$ cat src/rtl/exc_sequencer.sv
// rtl/exc_sequencer.sv - M-stage exception/interrupt/eret sequencer beside CP0
//
// Synchronizes the raw device interrupt lines into CP0 HWInt, selects at most
// one event per cycle (interrupt > exception > eret), drives the CP0 update
// inputs, then holds a fixed-length pipeline flush with a single PC redirect.
//
// Ports:
//   clk, reset          clock, synchronous active-high reset
//   hw_irq[5:0]         raw asynchronous device interrupt lines
//   m_valid/m_pc/m_bd   M-stage instruction valid, PC, delay-slot flag
//   m_exc/m_exc_code    M-stage exception flag and ExcCode
//   m_eret              M-stage instruction is eret
//   cp0_int_req         CP0 IntReq (already masked)
//   cp0_epc             CP0 EPC
//   hwint[5:0]          synchronized interrupt lines to CP0 HWInt
//   exl_set/exl_clr     CP0 EXLSet / EXLClr
//   exc_code/exc_pc/exc_bd  CP0 ExcCode / PC / BD inputs
//   flush               kill F/D/E/M pipeline registers
//   redirect/redirect_pc    load redirect_pc into the PC
//   busy                sequencer is flushing
module exc_sequencer #(
    parameter logic [31:0] HANDLER_ADDR = 32'h0000_4180,
    parameter int unsigned FLUSH_CYCLES = 2
) (
    input  logic        clk,
    input  logic        reset,
    input  logic [5:0]  hw_irq,
    input  logic        m_valid,
    input  logic [31:0] m_pc,
    input  logic        m_bd,
    input  logic        m_exc,
    input  logic [4:0]  m_exc_code,
    input  logic        m_eret,
    input  logic        cp0_int_req,
    input  logic [31:0] cp0_epc,
    output logic [5:0]  hwint,
    output logic        exl_set,
    output logic        exl_clr,
    output logic [4:0]  exc_code,
    output logic [31:0] exc_pc,
    output logic        exc_bd,
    output logic        flush,
    output logic        redirect,
    output logic [31:0] redirect_pc,
    output logic        busy
);

    typedef enum logic {
        S_IDLE  = 1'b0,
        S_FLUSH = 1'b1
    } state_t;

    localparam logic [3:0] FLUSH_LOAD = 4'(FLUSH_CYCLES);

    state_t     state_q;
    logic [3:0] cnt_q;
    logic [5:0] sync1_q;
    logic [5:0] sync2_q;

    logic idle;
    logic take_irq;
    logic take_exc;
    logic take_eret;
    logic take;

    // Reset gates the take decision so a reset cycle never produces take outputs.
    assign idle      = (state_q == S_IDLE) && !reset;
    assign take_irq  = idle && m_valid && cp0_int_req;
    // A simultaneous interrupt wins; the excepting instruction is flushed and re-executes later.
    assign take_exc  = idle && m_valid && m_exc && !cp0_int_req;
    assign take_eret = idle && m_valid && m_eret && !m_exc && !cp0_int_req;
    assign take      = take_irq || take_exc || take_eret;

    always_ff @(posedge clk) begin
        if (reset) begin
            state_q <= S_IDLE;
            cnt_q   <= 4'd0;
            sync1_q <= 6'd0;
            sync2_q <= 6'd0;
        end else begin
            sync1_q <= hw_irq;
            sync2_q <= sync1_q;
            case (state_q)
                S_IDLE: begin
                    if (take) begin
                        state_q <= S_FLUSH;
                        cnt_q   <= FLUSH_LOAD;
                    end
                end
                S_FLUSH: begin
                    // The cycle that sees a count of 1 is the last flushing cycle.
                    if (cnt_q <= 4'd1) begin
                        state_q <= S_IDLE;
                        cnt_q   <= 4'd0;
                    end else begin
                        cnt_q <= cnt_q - 4'd1;
                    end
                end
                default: begin
                    state_q <= S_IDLE;
                    cnt_q   <= 4'd0;
                end
            endcase
        end
    end

    assign hwint = sync2_q;

    always_comb begin
        exl_set     = 1'b0;
        exl_clr     = 1'b0;
        exc_code    = 5'd0;
        exc_pc      = 32'd0;
        exc_bd      = 1'b0;
        redirect    = take;
        redirect_pc = HANDLER_ADDR;
        busy        = (state_q == S_FLUSH) && !reset;
        flush       = take || busy;

        if (take_irq || take_exc) begin
            exc_pc = m_pc;
            exc_bd = m_bd;
        end
        if (take_exc) begin
            exl_set  = 1'b1;
            exc_code = m_exc_code;
        end
        if (take_eret) begin
            exl_clr     = 1'b1;
            redirect_pc = cp0_epc;
        end
    end

endmodule

$ cat config.mk
export PLATFORM = asap7
export DESIGN_NAME = exc_sequencer
export DESIGN_NICKNAME = d
export VERILOG_FILES = /design/src/rtl/exc_sequencer.sv
export SDC_FILE = /design/constraint.sdc
export NUM_CORES = 1
export LEC_CHECK = 0
export BUFFER_PORTS_ARGS = -buffer_cell BUFx2_ASAP7_75t_R
export CAP_MARGIN = 20
export CELL_PAD_IN_SITES_DETAIL_PLACEMENT = 0
export CELL_PAD_IN_SITES_GLOBAL_PLACEMENT = 1
export CORE_MARGIN = 1.5
export CORE_UTILIZATION = 25
export CORNER = BC
export CTS_CLUSTER_SIZE = 16
export DETAILED_ROUTE_END_ITERATION = 8
export PLACE_DENSITY_LB_ADDON = 0.15
export SETUP_SLACK_MARGIN = 20.0
export SYNTH_ARGS = -nofsm -noshare
export SYNTH_HDL_FRONTEND = slang
export SYNTH_SLANG_ARGS = --single-unit
$ cat constraint.sdc
# times in ps, capacitances in fF
create_clock -name clk -period 230 [get_ports clk]
set_input_delay 11.5 -clock clk [delete_from_list [all_inputs] [get_ports clk]]
set_output_delay 11.5 -clock clk [all_outputs]
set_load 2 [all_outputs]
==> out/qor_table.md, run 1 <==
| Step | Parameter | Reported |
|:---|:---|:---|
| run status | Outcome | finished, final reports clean |
| power | Cell Pwr Density | 10,200 nW/um2 |
| grt | Number of global-route vias before repair | 1,935 |
| clocking | CTS tree | built |
| synth | Count of different cell masters after synthesis | 23 |
| sta | RSZ-0062 raised after global routing | yes |
| clocking | Number of gates resized after cts | 0 |
| synth | Portion of synthesized cell area occupied by the leading cell type | 0.306 |
| synth | Biggest area contributors in the synthesized netlist | AND2x2_ASAP7_75t_R (31%), DFFHQNx1_ASAP7_75t_R (28%), AND2x4_ASAP7_75t_R (8.1%) |
| cells and area | Fillers | 400 |
| floorplan | Horiz. Die Dim | 11.5 um |
| synth | Most used DFF post-synth | DFFHQNx1_ASAP7_75t_R |
| worst setup path | Critical path's largest stage delay | 65 ps |
| synth | Post-synth net total | 233 |
| synth | Per-instance average area after synthesis | 0.119 um2 |
| sta | Setup TNS | 0 ps |
| flow run | Max-capacitance violation count | 0 |
| synth | Leading cell type by number of instances after synthesis | AND2x2_ASAP7_75t_R |
| grt | First-pass GRT wire length | 1.00 mm |
| clocking | Clock tree sinks | 17 |
| worst setup path | Ordered cell list for the critical path | AND4x2 > AND2x2 > BUFx2 |
| place | Instance count after placement with tap cells included | 364 |
| synth | Top cell types by occurrence after synthesis | AND2x2_ASAP7_75t_R (63), DFFHQNx1_ASAP7_75t_R (17), INVx1_ASAP7_75t_R (12) |
| detailed routing | Number of nets with antenna violations after routing | 0 |
| detailed routing | Vias per std cell | 5.08 |
| worst setup path | Critical path data required time | 219 ps |
| cells and area | Fraction of layout instances using a drive strength above 1 | 0.826 |
| place | Setup WS pre-CTS | 37.6 ps |
| clocking | Number of levels the H-tree was split into | 1 |
| synth | Share of synthesized registers carrying an async set or reset | 0 |
| detailed routing | Wire length per cell after detailed routing | 1.71 um |
| worst setup path | Worst Setup Path Type | flop to primary output |
| sta | Total of endpoints with negative setup slack in the final report | 0 |
| sta | Hold Worst Slack | 6.37 ps |
| worst setup path | Data arrival time of the critical path | 196 ps |
| detailed routing | Violation count after the first detailed-routing iteration | 17 |
| detailed routing | Number of vias in the routed layout | 1,942 |
| power | Total chip power | 330 uW |
| sta | Hold violation total from the final report | 0 |
| floorplan | Die height | 11.5 um |
| sta | Slew HR | 0.702 |
| floorplan | CORE AREA | 68.2 um2 |
| synth | Register bit count reported by yosys | 17 |
| sta | Transition time at the pin with the least slew margin | 95.5 ps |
| worst setup path | Crit-path slowest cell | AND4x2_ASAP7_75t_R |
| place | Final RePlAce weighted congestion | 0.580 |
| synth | Fraction of the yosys area taken by sequential cells | 0.276 |
| floorplan | Boundary pin count | 163 |
| clocking | Latest clock arrival within the worst-skew pair | 33 ps |
| sta | Post-Route Skew | 2.09 ps |
| floorplan | Die Outline Area | 132 um2 |
| worst setup path | CP endpoint kind | primary output |
| place | Dpl hpwl | 596 um |
| cells and area | Growth of design area from synthesis to finish | 79.3% |
| sta | Highest clock rate | 4820 MHz |
| grt | Largest net degree at the start of global routing | 34 |
| synth | Cells after Synth | 151 |
| detailed routing | Total detailed-routing wirelength | 654 um |
| synth | Yosys synthesis warning count | 1 |
| synth | Combined area of all synthesized cells | 18.0 um2 |
| cells and area | Area of the multi-input gates | 11.3 um2 |
| clocking | Clock transition time at the flip-flop clock pins of the worst setup and hold paths | 24 ps |
| clocking | CTS buffer count | 3 |
| worst setup path | Startpoint kind of the worst setup timing path | flop |
| power | Worst supply voltage drop on vdd | 0.00223 V |
| cells and area | Post-layout nets | 405 |
| place | # port buffers | 162 |
| worst setup path | Worst-path fanout max | 33 |
| grt | GRT Overall Usage | 0.0591 |
| grt | GRT overflow | 0 |
| floorplan | Core Rows | 30 |
| min path | Kind of path behind the tightest hold check | input pin to flop |
| sta | Final Max Tran Viols | 0 |
| cells and area | Number of antenna cells inserted | 0 |
| sta | Part of the cycle the worst path needs | 0.903 |
| detailed routing | Number of iterations in the first detailed-routing pass | 3 |
| detailed routing | DRC violations left | 0 |
| cells and area | Storage cell area | 4.96 um2 |
| sta | Fin worst setup slack | 22.4 ps |
| floorplan | Initial core utilization | 0.264 |
| clocking | Maximum buffer depth of the clock tree | 2 |
| power | Static leakage power | 22.6 nW |
| cells and area | Post-route insts no fill | 382 |
| synth | Cell accounting for the most synthesized area | AND2x2_ASAP7_75t_R |
| sta | Post-route minimum period | 208 ps |
| clocking | Clock root cell | BUFx2_ASAP7_75t_R |
==> per-stage QoR <==
step,utilization,cell area [um2]
floorplan,-,18.0
global placement,0.448,30.6
detailed placement,0.448,30.6
CTS,0.471,32.2
global route,0.473,32.3
finish,0.473,32.3
==> routing by layer <==
| layer | wire length (um) | track usage |
|---|---|---|
| M5 | 100 | 0.0499 |
| M6 | 0 | 0 |
| M4 | 107 | 0.0478 |
| M2 | 184 | 0.0905 |
| M3 | 261 | 0.107 |
| M7 | 0 | 0 |
==> final timing paths <==
path              startpoint          to  slack [ps]  cells after the start
setup / recovery     state_q  exc_pc[23]          22                      3
hold / removal         reset    cnt_q[0]           6                      3
setup reg to reg     state_q    cnt_q[1]          89                      4
hold reg to reg   sync1_q[1]    hwint[1]          32                      1
==> kinds of logic after synthesis <==
group,synth area share
and+or+nand+nor,0.553
AOI/OAI and AO/OA,0.0746
buffers and inverters,0.0972
DFF,0.276
==> layout by cell type, fill, tap and decap left out <==
cell                  Yosys  routed
BUFx2_ASAP7_75t_R         2     178
AND2x2_ASAP7_75t_R       63      63
DFFHQNx1_ASAP7_75t_R     17      17
INVx1_ASAP7_75t_R        12      12
AND2x4_ASAP7_75t_R       10      10
NOR2x1_ASAP7_75t_R       10      10
NAND2x1_ASAP7_75t_R       4       4
OR3x1_ASAP7_75t_R         4       4
OR2x2_ASAP7_75t_R         3       3
OA31x2_ASAP7_75t_R        3       3
AOI21x1_ASAP7_75t_R       3       3
BUFx3_ASAP7_75t_R         5       3
AND4x1_ASAP7_75t_R        2       2
INVx2_ASAP7_75t_R         1       1
AND5x2_ASAP7_75t_R        1       1
AND4x2_ASAP7_75t_R        1       1
AND5x1_ASAP7_75t_R        1       1
NAND3x1_ASAP7_75t_R       1       1
NOR3x1_ASAP7_75t_R        1       1
AND3x1_ASAP7_75t_R        1       1
AO211x2_ASAP7_75t_R       1       1
OA21x2_ASAP7_75t_R        1       1
BUFx24_ASAP7_75t_R        0       1
==> state kept, by name, indices dropped and copies added, names as in the netlist <==
name,cells
cnt_q,4
state_q,1
hwint,6
sync1_q,6
==> layout make-up <==
cell class / instances / share of cell area
timing repair buffer: 178 / 0.404
multi-input combinational: 110 / 0.350
sequential: 17 / 0.154
tap: 60 / 0.0542
clock buffer: 4 / 0.0203
inverter: 13 / 0.0181
==> power breakdown <==
group / total [mW] / internal [mW] / switching (mW) / leakage (nW)
Sequential: 0.118 / 0.115 / 0.00307 / 2.75
Clock: 0.114 / 0.0753 / 0.0391 / 0.587
Combinational: 0.0975 / 0.0582 / 0.0393 / 19.2
==> critical path, delay by kind of cell (launching register included) <==
family / cells / cell delay (ps)
simple gates: 2 / 92
flops: 1 / 50
buf+inv: 1 / 15
==> what timing repair did <==
item / in CTS / in global routing
endpoints found under the setup margin: 10 / 49
cloned: 0 / 0
pin swaps: 1 / 0
hold buffers: 13 / 0
endpoints found under the hold margin: 14 / 0
setup buffers: 0 / 1
Note: power is estimated with default switching activity, not from simulation.
==> inputs of run 2 (changes only) <==
--- a/config.mk
+++ b/config.mk
@@ -10,11 +10,12 @@
 export CELL_PAD_IN_SITES_DETAIL_PLACEMENT = 0
 export CELL_PAD_IN_SITES_GLOBAL_PLACEMENT = 1
 export CORE_MARGIN = 1.5
-export CORE_UTILIZATION = 25
+export CORE_UTILIZATION = 26
 export CORNER = BC
+export CTS_BUF_LIST = BUFx8_ASAP7_75t_R
 export CTS_CLUSTER_SIZE = 16
 export DETAILED_ROUTE_END_ITERATION = 8
-export PLACE_DENSITY_LB_ADDON = 0.15
+export PLACE_DENSITY = 0.86
 export SETUP_SLACK_MARGIN = 20.0
 export SYNTH_ARGS = -nofsm -noshare
 export SYNTH_HDL_FRONTEND = slang
==> out/qor_table.md, run 2 (synthesis gave the netlist of run 1 again) <==
| Step | Parameter | Reported | vs previous |
|:---|:---|:---|:---|
| power | Static leakage power | 22.1 nW | -2.0% |
| place | Final RePlAce weighted congestion | 0.540 | -6.9% |
| detailed routing | Total detailed-routing wirelength | 649 um | -0.76% |
| sta | Post-Route Skew | 1.26 ps | -0.832 ps |
| clocking | Clock transition time at the flip-flop clock pins of the worst setup and hold paths | 11 ps | -13 ps |
| clocking | CTS tree | built |  |
| place | # port buffers | 162 | unchanged |
| sta | Transition time at the pin with the least slew margin | 94.8 ps | -0.718 ps |
| cells and area | Commonest cells after routing, fill and taps aside | BUFx2_ASAP7_75t_R (169), AND2x2_ASAP7_75t_R (63), DFFHQNx1_ASAP7_75t_R (17) |  |
| clocking | Post-CTS Setup Repair Bufs | 0 | unchanged |
| floorplan | CORE AREA | 66.9 um2 | -1.9% |
| cells and area | Post-route standard cell area excluding fillers | 31.7 um2 | -1.8% |
| cells and area | Fraction of layout instances using a drive strength above 1 | 0.822 | -0.00386 |
| floorplan | Die height | 11.3 um | -1.4% |
| worst setup path | Worst-path fanout max | 33 | unchanged |
| power | Cell Pwr Density | 10,000 nW/um2 | -2.1% |
| place | Cell area reported after detailed placement | 30.6 um2 | unchanged |
| sta | Hold Worst Slack | 1.43 ps | -4.93 ps |
| worst setup path | Data arrival time of the critical path | 194 ps | -2 ps |
| detailed routing | Wire length per cell after detailed routing | 1.73 um | +1.1% |
| cells and area | Post-layout nets | 398 | -1.7% |
| floorplan | Die Outline Area | 128 um2 | -2.9% |
| worst setup path | Worst reg2reg path startpoint | state_q |  |
| clocking | Clock tree sinks | 17 | unchanged |
| worst setup path | R2r setup slk | 89 ps | about the same |
| grt | GRT overflow | 0 | unchanged |
| floorplan | Initial core utilization | 0.269 | +0.00517 |
| min path | Kind of path behind the tightest hold check | input pin to flop |  |
| sta | RSZ-0062 raised after global routing | yes |  |
| clocking | Number of levels the H-tree was split into | 1 | unchanged |
| grt | M3 usage in global routing | 0.0935 | -0.0135 |
| power | Worst supply voltage drop on vdd | 0.00303 V | +36% |
| grt | Layer carrying the most global-route usage | M2 |  |
| power | Part of the total power dissipated in combinational logic | 0.300 | +0.004 |
| grt | GRT Overall Usage | 0.0581 | -0.00102 |
| sta | Post-route minimum period | 206 ps | -1.75 ps |
| clocking | Clock root cell | BUFx8_ASAP7_75t_R |  |
| detailed routing | Vias per std cell | 4.97 | -2.2% |
| grt | Fraction of M2 tracks used by global routing | 0.104 | +0.0135 |
| min path | Critical hold path startpoint | hw_irq[1] |  |
| power | Relative contribution of sequential cells to total power | 0.375 | +0.018 |
| power | Sw Pwr | 83.2 uW | +2.2% |
| grt | First-pass GRT wire length | 949 um | -5.4% |
| clocking | Maximum buffer depth of the clock tree | 2 | unchanged |
| clocking | Latest clock arrival within the worst-skew pair | 33 ps | about the same |
| sta | Slew HR | 0.704 | +0.00224 |
| floorplan | Horiz. Die Dim | 11.3 um | -1.4% |
| floorplan | Boundary pin count | 163 | unchanged |
| sta | Total of endpoints with negative setup slack in the final report | 0 | unchanged |
| detailed routing | Number of iterations in the first detailed-routing pass | 4 | +1 |
| min path | Cell depth of the worst hold path | 3 | unchanged |
| clocking | CTS buffer count | 3 | unchanged |
| power | Total chip power | 317 uW | -3.9% |
| sta | Highest clock rate | 4860 MHz | +0.85% |
| place | Dpl hpwl | 582 um | -2.4% |
| detailed routing | Number of vias in the routed layout | 1,864 | -4.0% |
| sta | Final Max Tran Viols | 0 | unchanged |
| run status | Outcome | finished, final reports clean |  |
| worst setup path | End of the worst register-to-register path | cnt_q[1] |  |
| worst setup path | Startpoint kind of the worst setup timing path | flop |  |
| sta | Setup TNS | 0 ps | unchanged |
| power | P_int | 234 uW | -5.8% |
| flow run | Max-capacitance violation count | 0 | unchanged |
| floorplan | Core Rows | 30 | unchanged |
| sta | Part of the cycle the worst path needs | 0.895 | -0.00760 |
| detailed routing | Violation count after the first detailed-routing iteration | 34 | +17 |
| detailed routing | Number of nets with antenna violations after routing | 0 | unchanged |
| cells and area | Growth of design area from synthesis to finish | 76.1% |  |
| grt | Global routing usage on M4 | 0.0492 | +0.00135 |
| grt | Number of global-route vias before repair | 1,879 | -2.9% |
| worst setup path | Critical path data required time | 219 ps | about the same |
| power | Share of power burned in the clock network | 0.325 | -0.022 |
| min path | Endpoint with the worst hold slack | sync1_q[1] |  |
| cells and area | Number of antenna cells inserted | 0 | unchanged |
| detailed routing | DRC violations left | 0 | unchanged |
| grt | Largest net degree at the start of global routing | 34 | unchanged |
| power | Switching power as a share of total power | 0.263 | +0.0155 |
| worst setup path | CP endpoint kind | primary output |  |
| worst setup path | Worst Setup Path Type | flop to primary output |  |
| worst setup path | Worst r2r path cells | 3 | -1 |
| cells and area | Most frequent standard cell in the layout excluding fill and tap cells | BUFx2_ASAP7_75t_R |  |
| sta | Hold violation total from the final report | 0 | unchanged |
[run 2: cell types whose count changed in the layout (fill, tap and decap cells not counted)]
| cell | change |
|---|---|
| BUFx3_ASAP7_75t_R | -1 |
| BUFx2_ASAP7_75t_R | -9 |
| BUFx8_ASAP7_75t_R | +3 |
| INVx4_ASAP7_75t_R | +1 |
| BUFx24_ASAP7_75t_R | -1 |
[run 2: timing repair]
item                                   4_1_cts  5_1_grt
hold buffers                                 7        0
endpoints found under the hold margin       14        0
gates resized for setup                      0        0
setup endpoints to repair                    0       22
[run 2: metal layers]
metal / vias up / wire, um
M2: 796 / 204
M6: 0 / 0
M1: 787 / -
M5: 0 / 104
M4: 91 / 116
M7: - / 0
M3: 190 / 223
[run 2: worst max-delay path by stage]
stage / start / endpoint
2_1_floorplan: state_q / exc_pc[10]
3_3_place_gp: reset / exc_pc[11]
3_5_place_dp: reset / exc_pc[27]
4_1_cts: state_q / exc_pc[27]
5_1_grt: reset / exc_pc[15]
6_report: state_q / exc_pc[15]
[run 2: area by class of cell]
cell class / count / area (um2)
Clock buffer: 3 / 0.525
Clock inverter: 1 / 0.0875
Fill cell: 365 / 35.2
Inverter: 13 / 0.583
Multi-Input combinational cell: 110 / 11.3
Sequential cell: 17 / 4.96
Tap cell: 60 / 1.75
Timing Repair Buffer: 171 / 12.5
[run 2: critical path, stage by stage, from the launching register on]
cell and delay (ps):
DFFHQNx1_ASAP7_75t_R 46, AND4x2_ASAP7_75t_R 66, AND2x2_ASAP7_75t_R 26, BUFx2_ASAP7_75t_R 16
[run 2: power by group through the flow]
| stage | clock (mW) | sequential, mW | combinational, mW |
|---|---|---|---|
| 6_report | 0.103 | 0.119 | 0.0950 |
| 5_1_grt | 0.107 | 0.119 | 0.0996 |
| 4_1_cts | 0.104 | 0.119 | 0.0959 |
| 3_5_place_dp | 0 | 0.122 | 0.0930 |
| 3_3_place_gp | 0 | 0.122 | 0.0927 |
| 2_1_floorplan | 0 | 0.121 | 0.0470 |
[run 2: per-stage QoR]
step,instances,util,setup slack (ps)
3_3_place_gp,364,0.457,41.5
4_1_cts,375,0.473,26.4
2_1_floorplan,151,-,88.9
3_5_place_dp,364,0.457,39.6
6_report,375,0.473,24.1
5_1_grt,375,0.473,18.6
